==> src/rtl/hazard_unit_mc.sv <==
// Pipeline hazard unit: load-use/branch/HI-LO stalls, EX and ID forwarding,
// branch flush, mul/div busy counter and saturating stall/flush counters.
//
// Ports:
//   clk, reset          : clock, asynchronous active-high reset
//   id_*                : sources and class of the instruction in ID
//   branch_taken        : ID branch/jump resolves taken this cycle
//   ex_*                : ID/EX sources, destination, write/load/mul-div start
//   mem_*, wb_*         : EX/MEM and MEM/WB destinations and write/load flags
//   pc_stall,
//   if_id_stall,
//   id_ex_bubble        : all high while any stall condition holds
//   if_id_flush         : taken branch with operands ready
//   fwd_a, fwd_b        : EX operand select (00 regfile, 10 EX/MEM, 01 MEM/WB)
//   fwd_id_a, fwd_id_b  : ID comparator operand from EX/MEM
//   muldiv_busy         : mul/div unit still computing
//   stall_cycles,
//   flush_cycles        : saturating event counters
module hazard_unit_mc #(
    parameter int REG_ADDR_W    = 5,
    parameter int MULDIV_CYCLES = 4,
    parameter int CNT_W         = 32
) (
    input  logic                  clk,
    input  logic                  reset,
    input  logic [REG_ADDR_W-1:0] id_rs,
    input  logic [REG_ADDR_W-1:0] id_rt,
    input  logic                  id_uses_rs,
    input  logic                  id_uses_rt,
    input  logic                  id_is_branch,
    input  logic                  id_uses_hilo,
    input  logic                  branch_taken,
    input  logic [REG_ADDR_W-1:0] ex_rs,
    input  logic [REG_ADDR_W-1:0] ex_rt,
    input  logic [REG_ADDR_W-1:0] ex_rd,
    input  logic                  ex_reg_write,
    input  logic                  ex_mem_read,
    input  logic                  ex_muldiv_start,
    input  logic [REG_ADDR_W-1:0] mem_rd,
    input  logic                  mem_reg_write,
    input  logic                  mem_mem_read,
    input  logic [REG_ADDR_W-1:0] wb_rd,
    input  logic                  wb_reg_write,
    output logic                  pc_stall,
    output logic                  if_id_stall,
    output logic                  id_ex_bubble,
    output logic                  if_id_flush,
    output logic [1:0]            fwd_a,
    output logic [1:0]            fwd_b,
    output logic                  fwd_id_a,
    output logic                  fwd_id_b,
    output logic                  muldiv_busy,
    output logic [CNT_W-1:0]      stall_cycles,
    output logic [CNT_W-1:0]      flush_cycles
);

    localparam int MD_W = $clog2(MULDIV_CYCLES + 1);
    localparam logic [MD_W-1:0] MD_LOAD = MD_W'(MULDIV_CYCLES);

    // Register 0 is hardwired, so it never creates a dependency.
    function automatic logic hit(input logic [REG_ADDR_W-1:0] a,
                                 input logic [REG_ADDR_W-1:0] b);
        return (a != '0) && (a == b);
    endfunction

    logic [MD_W-1:0] md_cnt;
    logic            ex_hits_id;
    logic            mem_hits_id;
    logic            load_use;
    logic            br_haz;
    logic            hilo_haz;
    logic            stall;
    logic            mem_fwd_ok;

    assign ex_hits_id  = (id_uses_rs && hit(ex_rd, id_rs)) ||
                         (id_uses_rt && hit(ex_rd, id_rt));
    assign mem_hits_id = (id_uses_rs && hit(mem_rd, id_rs)) ||
                         (id_uses_rt && hit(mem_rd, id_rt));

    assign load_use = ex_mem_read && ex_hits_id;
    // Branches compare in ID, so any EX producer or a load still in MEM
    // cannot supply the operand in time.
    assign br_haz   = id_is_branch &&
                      ((ex_reg_write && ex_hits_id) ||
                       (mem_mem_read && mem_hits_id));
    assign hilo_haz = id_uses_hilo && (muldiv_busy || ex_muldiv_start);
    assign stall    = load_use || br_haz || hilo_haz;

    assign pc_stall     = stall;
    assign if_id_stall  = stall;
    assign id_ex_bubble = stall;
    assign if_id_flush  = branch_taken && !stall;

    // Load data is not available in EX/MEM, only ALU results are.
    assign mem_fwd_ok = mem_reg_write && !mem_mem_read;

    always_comb begin
        fwd_a = 2'b00;
        if (mem_fwd_ok && hit(mem_rd, ex_rs))
            fwd_a = 2'b10;
        else if (wb_reg_write && hit(wb_rd, ex_rs))
            fwd_a = 2'b01;
    end

    always_comb begin
        fwd_b = 2'b00;
        if (mem_fwd_ok && hit(mem_rd, ex_rt))
            fwd_b = 2'b10;
        else if (wb_reg_write && hit(wb_rd, ex_rt))
            fwd_b = 2'b01;
    end

    assign fwd_id_a = mem_fwd_ok && hit(mem_rd, id_rs);
    assign fwd_id_b = mem_fwd_ok && hit(mem_rd, id_rt);

    assign muldiv_busy = (md_cnt != '0);

    always_ff @(posedge clk or posedge reset) begin
        if (reset)
            md_cnt <= '0;
        else if (ex_muldiv_start)
            md_cnt <= MD_LOAD;
        else if (md_cnt != '0)
            md_cnt <= md_cnt - MD_W'(1);
    end

    always_ff @(posedge clk or posedge reset) begin
        if (reset) begin
            stall_cycles <= '0;
            flush_cycles <= '0;
        end else begin
            if (stall && (stall_cycles != '1))
                stall_cycles <= stall_cycles + CNT_W'(1);
            if (if_id_flush && (flush_cycles != '1))
                flush_cycles <= flush_cycles + CNT_W'(1);
        end
    end

endmodule

==> config.mk <==
export PLATFORM = asap7
export DESIGN_NAME = hazard_unit_mc
export DESIGN_NICKNAME = d
export VERILOG_FILES = /design/src/rtl/hazard_unit_mc.sv
export SDC_FILE = /design/constraint.sdc
export NUM_CORES = 1
export LEC_CHECK = 0
export BUFFER_PORTS_ARGS = -buffer_cell BUFx2_ASAP7_75t_R
export CORE_MARGIN = 1
export CORE_UTILIZATION = 45
export CORNER = BC
export DETAILED_ROUTE_END_ITERATION = 7
export PLACE_DENSITY = 0.7
export SLEW_MARGIN = 10
export SYNTH_ARGS = -nofsm -noshare
export SYNTH_HDL_FRONTEND = slang
export SYNTH_SLANG_ARGS = --single-unit
==> constraint.sdc <==
# times in ps, capacitances in fF
create_clock -name clk -period 531 [get_ports clk]
set_clock_uncertainty 10 [all_clocks]
set_input_delay 53.1 -clock clk [delete_from_list [all_inputs] [get_ports clk]]
set_output_delay 53.1 -clock clk [all_outputs]
set_load 0.5 [all_outputs]
Word-level counts from Yosys, hierarchy flattened:

Index checks and enable logic that the tools add are counted.

* flip-flop bits (word level): 67
* latch bits: 0
* bits in writable memories: 0
* bits in read-only memories: 0
* word-level logic and storage cells: 62
* memories: 0

* $add $sub $neg: 3
* multiply operators: 0
* div/mod/pow operators: 0
* magnitude comparators: 0
* eq/ne operators: 10
* shift operators: 0
* multiplexer cells: 6
* bitwise gates (word level): 0
* reductions and logical operators: 40

Operators by type and width (number)
* 32-bit by 1-bit adder with 32-bit output (second input constant): 2
* 32-bit inequality test (second input constant): 2
* 5-bit == test: 8
* 1-bit logical AND: 27
* 5-bit nonzero test: 3
* 1-bit logical OR: 6
* 3-bit 2-to-1 mux: 2
* 2-bit 2-to-1 mux: 2
* 3-bit nonzero test: 1
* 3-bit by 1-bit subtractor with 3-bit output (second input constant): 1
* 1-bit zero test: 2
* 1-bit 2-to-1 mux: 2
* 2-bit nonzero test: 1

Logic depth before layout (Yosys ltp):

Gate-level depths: netlist of run 1.

* word-level depth: 12
* gate-level depth with buffers: 9
* depth with buffers taken out: 8

Least setup slack after synthesis of run 1:

No wires, ideal clock.

* path type: register -> register
* start point: register stall_cycles[0]
* end point: register stall_cycles[14]
* library setup time: 14.7 ps
* arrival time: 273.4 ps
* required time: 506.3 ps
* setup slack: 232.9 ps
* stages on the path, launching flop included: 10
* buffers on the path: 2
* cell sequence: DFFASRHQNx1 > OR4x1 > OR3x2 > OR5x1 > BUFx6f > OR4x2 > NOR2x2 > BUFx3 > OR5x1 > XNOR2x2

* word-level cells in the longest chain between the ends: 2
* elaborated cells between the ends (all ways): 3

RTL lines
* start, declared: RTL line 53 `output logic [CNT_W-1:0] stall_cycles,`
* start signal, assigned: RTL line 133 `stall_cycles <= stall_cycles + CNT_W'(1);`
* branches (longest 2 deep; another with 32-bit by 1-bit adder with 32-bit output)

Several ways; the timed one is not identified.
A chain may end at the register's enable or synchronous reset.

Final worst setup path of run 1:

* start point: input mem_rd[4]
* end point: output if_id_flush

* word-level cells in the longest chain between the ends: 11
* elaborated cells between the ends (all ways): 15

RTL lines
* start, declared: RTL line 39 `input logic [REG_ADDR_W-1:0] mem_rd,`
* 5-bit == test / 5-bit nonzero test (equally long branches): RTL line 63 `return (a != '0) && (a == b);`
* 1-bit logical AND: RTL line 63
* 1-bit logical AND (on tied branches): RTL line 77, 78
* 1-bit logical OR (*): RTL line 77 `assign mem_hits_id = (id_uses_rs && hit(mem_rd, id_rs)) ||`
* 1-bit logical AND (*): RTL line 85 `(mem_mem_read && mem_hits_id));`
* 1-bit logical OR (*): RTL line 84 `((ex_reg_write && ex_hits_id) ||`
* 1-bit logical AND (*): RTL line 83 `assign br_haz = id_is_branch &&`
* 1-bit logical OR (*) (2 in a row): RTL line 87 `assign stall = load_use || br_haz || hilo_haz;`
* 1-bit zero test (*): RTL line 92 `assign if_id_flush = branch_taken && !stall;`
* 1-bit logical AND (*): RTL line 92
* end, declared: RTL line 47 `output logic if_id_flush,`

Every way passes the cells marked *; elsewhere a longest branch is shown, timed or not.

==> results of run 1 <==
-- worst max-delay path: cells and delay by family --
family          cells  cell delay (ps)
simple gates        4              159
compound gates      1               21
buf+inv             3               56
-- placed cells by master, fill, tap and decap left out, types with 6 or more instances in the layout --
cell	count
TIEHIx1	67
BUFx4	9
XNOR2x2	86
NOR2x1	6
OR4x1	37
DFFASRHQNx1	67
OR3x1	35
INVx1	71
OR5x1	18
OR2x2	8
XNOR2x1	8
AND3x1	11
BUFx2	122
-- power by group through the flow --
stage	clock network (W)	logic (W)	registers, W
after detailed placement	0	0.000178	0.000226
after global placement	0	0.000176	0.000225
final	0.000159	0.000176	0.000222
after global routing	0.000165	0.000185	0.000224
after floorplan	0	0.000124	0.000221
after CTS	0.000161	0.000178	0.000222
-- metal layers --
| layer | vias up | part of all wire, % | GRT usage [%] |
|---|---|---|---|
| M4 | 87 | 9.8 | 3.76 |
| M2 | 2373 | 35 | 17.2 |
| M3 | 274 | 47 | 15.5 |
| M1 | 1638 | - | - |
| M6 | 0 | 0 | 0 |
| M7 | - | 0 | 0 |
| M5 | 0 | 7.6 | 3.43 |
-- flip-flops by register name (all words and copies together) (netlist names) --
name,count
stall_cycles,32
md_cnt,3
flush_cycles,32
-- layout make-up --
| type | instances | area share, % |
|---|---|---|
| well taps | 84 | 3.24 |
| tie cells | 67 | 3.88 |
| multi-input cells | 250 | 40.7 |
| clock buffers | 13 | 2.37 |
| repair buffers | 122 | 11.8 |
| inverters | 72 | 4.19 |
| clock inverters | 2 | 0.232 |
| flip-flops and latches | 67 | 33.6 |
-- path summary, 6_finish.rpt --
check                            startpoint                to  depth (start not counted)
min in group asynchronous             reset  stall_cycles[14]                          2
max                               mem_rd[4]       if_id_flush                          8
max in group asynchronous             reset  flush_cycles[18]                          2
max reg2reg                 stall_cycles[0]  stall_cycles[12]                          7
min                         ex_muldiv_start         md_cnt[1]                          2
min reg2reg                stall_cycles[31]  stall_cycles[31]                          1
-- cell families (layout without fill, tap and decap cells) --
| kind of cell | Yosys count | after routing | share of synthesized area (%) |
|---|---|---|---|
| flip-flops | 67 | 67 | 41.8 |
| other | 1 | 67 | 0.0720 |
| XOR/XNOR | 95 | 95 | 25.3 |
| AO/OA/AOI/OAI | 15 | 15 | 2.64 |
| buffers and inverters | 89 | 209 | 7.54 |
| AND/OR/NAND/NOR | 140 | 140 | 22.6 |
-- stage by stage --
step           hold WS (ps)  setup WS (ps)
3_3_place_gp           29.4            169
5_1_grt                4.87            148
6_report               5.87            160
4_1_cts                5.14            166
3_5_place_dp           29.1            166
2_1_floorplan          27.5            233
==> results.toml, run 1 <==
[timing]
worstMarginPinSlew_ps = 222
finalMaxSlewViolations = 0
min_period_ps = 371
finalCritPeriodShare_pct = 69.9
tns_ps = 0
setup_viol = 0
slew_headroom_pct = 30.6
fmax_mhz = 2700
finalHoldViolCount = 0
grt_setup_unrepaired = "false"

[route]
wl_per_cell_um = 1.80
m2_length_um = 432
drt_iter0_drc = 71
via_per_inst = 6.46
vias = 4372
dr.pass1.iters = 3
drtAntennaViolNets = 0
drcViolationCount = 0
wl_mm = 1.22
wl_m4_um = 119
dr_wl_m3_um = 573

[pwr]
p_total_w = 0.000557
leakage_nw = 40.4
netSwitchingFraction_pct = 30.6
power.switching_w = 0.000170
p_comb_share_pct = 31.6
ir_drop_v = 0.00209
internal_power_w = 0.000387
seqPwrFrac_pct = 39.9
clkPwrFrac_pct = 28.5
pwr_density_cell_nw_per_um2 = 7380

[cells_and_area]
final_util_pct = 57.6
drive_gt1_share_pct = 42.2
multi_input_area_um2 = 30.7
area_delta_synth_final_pct = 24.3
antennaDiodeCount = 0
nNetsFinal = 637
seq_area_um2 = 25.4
fin_area_um2 = 75.5
fin_cells = 677
fill_cells = 707

[logic_synthesis]
ys_seq_area_share_pct = 41.8
yosysUniqueCellTypes = 30
synth.largest_area_cell = "DFFASRHQNx1"
synth_top_cell_area_share_pct = 41.8
netlist_instances = 407
synth_common_cells = "XNOR2x2 (86), INVx1 (72), DFFASRHQNx1 (67)"
synthFlopType = "DFFASRHQNx1"
syn_area_per_cell_um2 = 0.149
synth.most_common_cell = "XNOR2x2"
synthArstFlopShare_pct = 100
synth_warnings = 1
synth_top_cells_by_area = "DFFASRHQNx1 (42%), XNOR2x2 (23%), OR4x1 (6.2%), INVx1 (5.2%), OR3x1 (5.0%)"
synth_area_um2 = 60.7
synth_seq_cells = 67

[clocking]
clock_path_buffers = 2
cts_hold_buf = 0
cts_tree = "built"
root_buffer = "BUFx4"
path_clk_slew_ps = 16
cts.sinks = 67
post-cts-setup-buffers = 0
numCtsBuffers = 9
cts_max_level = 3
cts_resized = 0
clk_latency_ps = 47

[placed_design]
globalplace.congestion = 0.590
place_hpwl_um = 944
dp_cells = 662
placed_area_um2 = 73.5
placement.io_buffers = 122

[global_route]
grt_pass1_vias = 4308
grt_pass1_wl_mm = 1.94
grt-ovfl-total = 0
globalRouteTotalUtil_pct = 8.07
grt_max_degree = 68

[floorplan]
core_area_um2 = 131
rows = 42
floorplan.die.height_um = 13.6
die-width_um = 13.6
io_pins = 123
die_area_um2 = 185
initial_utilization_pct = 46.3

[worst_setup_path]
reg2reg_slack_ps = 170
cp-end-kind = "primary output"
cp_data_arrival_time_ps = 308
slowest_delay_ps = 87
cp-start-kind = "input port"
critPathSlowestCell = "OR4x1"
worst-setup-path-type = "input port to primary output"
crit_required_ps = 468
path_max_fanout = 34
cp_cell_sequence = "BUFx2 > OR5x1 > AND3x1 > AO32x1 > AND3x1 > OR4x1 > INVx1 > BUFx2"

[outcome]
status = "completed"

[job]
maxCapViolCount = 0

[worst_hold_path]
min_path_type = "input port to flip-flop"
Power figures use the tool's default switching activity.
==> run 2, diff against run 1 <==
--- a/config.mk
+++ b/config.mk
@@ -10,7 +10,7 @@
 export CORE_UTILIZATION = 45
 export CORNER = BC
 export DETAILED_ROUTE_END_ITERATION = 7
-export PLACE_DENSITY = 0.7
+export PLACE_DENSITY = 0.73
 export SLEW_MARGIN = 10
 export SYNTH_ARGS = -nofsm -noshare
 export SYNTH_HDL_FRONTEND = slang
==> constraint.sdc (replaced) <==
# times in ps, capacitances in fF
create_clock -name clk -period 300 [get_ports clk]
set_clock_uncertainty 10 [all_clocks]
set_input_delay 30 -clock clk [delete_from_list [all_inputs] [get_ports clk]]
set_output_delay 30 -clock clk [all_outputs]
set_load 0.5 [all_outputs]
==> results.toml, run 2 (synthesis results as in run 1) <==
[route]
wl_mm = 1.26
dr.pass1.iters = 3
m2_length_um = 441
drt_iter0_drc = 84
drcViolationCount = 0
dr_wl_m3_um = 597
wl_per_cell_um = 1.81
via_per_inst = 6.49
vias = 4535
drtAntennaViolNets = 0
wl_m4_um = 131

[clocking]
clk_latency_ps = 47
numCtsBuffers = 9
root_buffer = "BUFx4"
cts_max_level = 3
cts.sinks = 67
path_clk_slew_ps = 16
clock_path_buffers = 2
cts_tree = "built"
cts_resized = 0

[worst_setup_path]
path_buf_inv = 1
worstSetupStartpoint = "stall_cycles[2]"
critPathSlowestCell = "DFFASRHQNx1"
rr_worst_depth = 8
path_max_fanout = 13
cp-end-kind = "flip-flop"
slowest_delay_ps = 46
crit_required_ps = 322
reg2reg_slack_ps = 11
r2r_end = "stall_cycles[27]"
cp-start-kind = "flip-flop"
cp_cell_sequence = "OR4x1 > OR3x2 > OR5x1 > OR4x2 > BUFx6f > OR4x1 > OR3x1 > XNOR2x1"
cp_data_arrival_time_ps = 311
worst-setup-path-type = "flip-flop to flip-flop"
cpMostUsedCell = "OR4x1"
critPathTopFamily = "simple AND/OR/NAND/NOR gates"
reg2reg_from = "stall_cycles[2]"

[global_route]
grt_pass1_vias = 4372
grt_max_degree = 48
grt_pass1_wl_mm = 2.02
globalRouteTotalUtil_pct = 8.49
grt-ovfl-total = 0

[floorplan]
die_area_um2 = 185
initial_utilization_pct = 46.3
floorplan.die.height_um = 13.6
core_area_um2 = 131
rows = 42
die-width_um = 13.6
io_pins = 123

[timing]
finalCritPeriodShare_pct = 96.3
slew_headroom_pct = 58.7
worstMarginPinSlew_ps = 132
tns_ps = 0
finalHoldViolCount = 0
min_period_ps = 289
grt_setup_unrepaired = "false"
fmax_mhz = 3460
finalMaxSlewViolations = 0
setup_viol = 0

[pwr]
ir_drop_v = 0.00303
leakage_nw = 42.2
pwr_density_cell_nw_per_um2 = 12500

[cells_and_area]
final_common_cell = "BUFx2"
fin_area_um2 = 77.3
area_delta_synth_final_pct = 27.3
multi_input_area_um2 = 30.7
nNetsFinal = 658
top_regs = "flush_cycles: 32 flops, stall_cycles: 32 flops, md_cnt: 3 flops"
seq_area_um2 = 25.4
antennaDiodeCount = 0
fill_cells = 674
final_cell_mix = "BUFx2 (131), XNOR2x2 (86), INVx1 (71)"
final_util_pct = 59.0
drive_gt1_share_pct = 44.2

[placed_design]
place_hpwl_mm = 1.02
placement.io_buffers = 122
globalplace.congestion = 0.566
placed_area_um2 = 75.2

[worst_hold_path]
min_path_type = "input port to asynchronous set/reset pin"

[outcome]
status = "completed"

[job]
maxCapViolCount = 0
run 2: cell count changes in the layout (fill, tap and decap cells not counted):
cell    previous run  this run
BUFx3              0        11
BUFx2            122       131
BUFx6f             0         5
BUFx12             3         1
INVx5              1         0
run 2: layout make-up:
cell class                 count  area share, %
tap                           84           3.17
tie                           67           3.79
sequential                    67           32.9
inverter                      72           4.09
clock inverter                 1         0.0943
multi-input combinational    250           39.7
clock buffer                  15           2.09
timing repair buffer         143           14.2
run 2: how the worst max path moves through the flow:
| stage | to | slack [ps] | cells after the start |
|---|---|---|---|
| 6_report | stall_cycles[27] | 11 | 8 |
| 5_1_grt | stall_cycles[19] | 3 | 8 |
| 4_1_cts | stall_cycles[27] | 12 | 8 |
| 3_5_place_dp | stall_cycles[27] | 15 | 8 |
| 3_3_place_gp | stall_cycles[27] | 19 | 8 |
| 2_1_floorplan | stall_cycles[22] | 2 | 9 |
run 2: worst reg2reg max path, delay by kind of cell (launching register included):
| kind | cells | stage delay [ps] |
|---|---|---|
| and+or+nand+nor | 6 | 191 |
| buffers and inverters | 1 | 19 |
| DFF | 1 | 46 |
| xor gates and xnor gates | 1 | 10 |
run 2: metrics by stage:
stage / hold WS [ps] / cells / power (W) / worst slack [ps]
6_report: 7.68 / 699 / 0.000965 / 11.2
5_1_grt: 6.66 / 699 / 0.00100 / 3.06
4_1_cts: 7.83 / 699 / 0.000972 / 12.5
3_5_place_dp: 29.3 / 678 / 0.000730 / 15.2
3_3_place_gp: 29.5 / 678 / 0.000725 / 18.6
2_1_floorplan: 15.6 / 473 / 0.000611 / 1.93
run 2: routing by layer:
layer | track usage (%) | vias to the layer above | share of wire (%)
M1 | - | 1681 | -
M3 | 16.7 | 306 | 47
M5 | 3.50 | 2 | 7.3
M4 | 3.96 | 108 | 10
M6 | 0 | 0 | 0
M7 | 0 | - | 0
M2 | 17.8 | 2438 | 35
run 2: where the power goes:
part | internal [W] | leakage [nW] | switching, W
logic | 0.000198 | 33.3 | 0.000139
clock network | 0.000127 | 1.29 | 0.000115
registers | 0.000342 | 7.66 | 0.0000446
total | 0.000667 | 42.2 | 0.000298
run 2: repair_timing:
item / 4_1_cts / 5_1_grt
endpoints found under the hold margin: 23 / 0
hold buffers: 5 / 0
setup buffers: 0 / 0
==> run 3, diff against run 2 <==
--- a/config.mk
+++ b/config.mk
@@ -5,12 +5,13 @@
 export SDC_FILE = /design/constraint.sdc
 export NUM_CORES = 1
 export LEC_CHECK = 0
-export BUFFER_PORTS_ARGS = -buffer_cell BUFx2_ASAP7_75t_R
 export CORE_MARGIN = 1
 export CORE_UTILIZATION = 45
 export CORNER = BC
 export DETAILED_ROUTE_END_ITERATION = 7
-export PLACE_DENSITY = 0.73
+export DONT_BUFFER_PORTS = 1
+export GPL_TIMING_DRIVEN = 1
+export HOLD_SLACK_MARGIN = 12.0
 export SLEW_MARGIN = 10
 export SYNTH_ARGS = -nofsm -noshare
 export SYNTH_HDL_FRONTEND = slang
==> results.toml, run 3 (synthesis results as in run 1) <==
[outcome]
status = "completed"

[worst_setup_path]
cp_data_arrival_time_ps = 308
path_max_fanout = 11
cpMostUsedCell = "OR4x1"
path_buf_inv = 1
critPathTopFamily = "simple AND/OR/NAND/NOR gates"
critPathSlowestCell = "DFFASRHQNx1"
crit_required_ps = 323
cp_cell_sequence = "OR4x1 > OR3x2 > OR5x1 > OR4x2 > BUFx6f > OR4x1 > OR3x1 > XNOR2x1"
slowest_delay_ps = 46
worst-setup-path-type = "flip-flop to flip-flop"
cp-start-kind = "flip-flop"
cp-end-kind = "flip-flop"

[pwr]
leakage_nw = 37.0
pwr_density_cell_nw_per_um2 = 12600
netSwitchingFraction_pct = 32.2
p_comb_share_pct = 29.8
power.switching_w = 0.000279
seqPwrFrac_pct = 44.4
clkPwrFrac_pct = 25.8
internal_power_w = 0.000588
ir_drop_v = 0.00258

[floorplan]
core_area_um2 = 131
initial_utilization_pct = 46.3
io_pins = 123
rows = 42
die-width_um = 13.6
floorplan.die.height_um = 13.6
die_area_um2 = 185

[cells_and_area]
area_delta_synth_final_pct = 13.2
fill_cells = 682
final_util_pct = 52.5
drive_gt1_share_pct = 31.3
antennaDiodeCount = 0
top_regs = "flush_cycles: 32 flops, stall_cycles: 32 flops, md_cnt: 3 flops"
final_cell_mix = "XNOR2x2 (86), INVx1 (71), DFFASRHQNx1 (67), TIEHIx1 (67), OR4x1 (37)"
final_common_cell = "XNOR2x2"
nNetsFinal = 542

[job]
maxCapViolCount = 0

[timing]
finalCritPeriodShare_pct = 95.2
whs_ps = 18.9
slew_headroom_pct = 71.5
finalMaxSlewViolations = 0
min_period_ps = 286
finalHoldViolCount = 0
tns_ps = 0
setup_viol = 0
grt_setup_unrepaired = "false"
worstMarginPinSlew_ps = 91.1
fmax_mhz = 3500

[clocking]
clk_latency_ps = 47
numCtsBuffers = 9
path_clk_slew_ps = 18
cts_tree = "built"
root_buffer = "BUFx4"
cts_resized = 0
cts_max_level = 3
clock_path_buffers = 2
cts.sinks = 67

[route]
drtAntennaViolNets = 0
wl_mm = 1.15
via_per_inst = 6.81
drcViolationCount = 0
m2_length_um = 383
wl_per_cell_um = 1.97
wl_m4_um = 140
dr.pass1.iters = 3
drt_iter0_drc = 61
vias = 3972
dr_wl_m3_um = 521

[placed_design]
placement.io_buffers = 0
place_hpwl_um = 901
globalplace.congestion = 0.549

[global_route]
globalRouteTotalUtil_pct = 7.67
grt-ovfl-total = 0
grt_max_degree = 41
grt_pass1_vias = 3726
grt_pass1_wl_mm = 1.78

[worst_hold_path]
min_path_type = "input port to asynchronous set/reset pin"
## run 3: changes by cell type in the layout (fill, tap and decap cells not counted), sizes merged
| cell | change |
|---|---|
| BUF | -119 |
| INV | +3 |
## run 3: final timing paths
kind                                       start          endpoint  slack, ps  depth (start not counted)
worst max-delay path             stall_cycles[2]  stall_cycles[27]         14                          8
worst min-delay path                       reset   stall_cycles[7]         19                          5
worst max register to register   stall_cycles[2]  stall_cycles[27]         14                          8
worst min register to register  stall_cycles[31]  stall_cycles[31]         30                          1
max in group asynchronous                  reset         md_cnt[2]        226                          5
min in group clk                    branch_taken   flush_cycles[0]         21                          5
## run 3: area by class of cell
class	count	area, um^2	share of cell area [%]
Multi-Input combinational cell	250	30.7	44.7
Sequential cell	67	25.4	36.9
Inverter	72	3.16	4.60
Tie cell	67	2.93	4.26
Timing Repair Buffer	27	2.57	3.73
Tap cell	84	2.45	3.56
Clock buffer	12	1.24	1.80
Clock inverter	4	0.306	0.445
## run 3: stage by stage
step | std cells | setup slack [ps] | power (W) | cell area [um^2]
2_1_floorplan | 473 | 1.93 | 0.000611 | 63.6
3_3_place_gp | 557 | 19.2 | 0.000646 | 66.5
3_5_place_dp | 557 | 17.5 | 0.000649 | 66.5
4_1_cts | 583 | 14.7 | 0.000878 | 68.8
5_1_grt | 583 | 8.55 | 0.000903 | 68.8
6_report | 583 | 14.3 | 0.000867 | 68.8
## run 3: tightest hold or removal path: cells and delay by family
kind,cells,cell delay (ps)
buffers and inverters,5,68
## run 3: metal layers
metal / share of wire, % / vias to the layer above / GRT usage, %
M7: 0 / - / 0
M6: 0 / 0 / 0
M5: 9.1 / 0 / 3.47
M4: 12 / 101 / 4.50
M3: 45 / 254 / 14.7
M2: 33 / 2165 / 15.4
M1: - / 1452 / -
## run 3: repair_timing
item                                   in CTS  in global routing
hold buffers                               10                  0
setup buffers                               0                  0
endpoints found under the hold margin      30                  0
## run 3: power groups by stage
stage	registers (W)	clock network, W	logic (W)
4_1_cts	0.000386	0.000230	0.000262
3_3_place_gp	0.000391	0	0.000255
5_1_grt	0.000390	0.000239	0.000274
6_report	0.000386	0.000224	0.000258
3_5_place_dp	0.000392	0	0.000257
2_1_floorplan	0.000392	0	0.000219
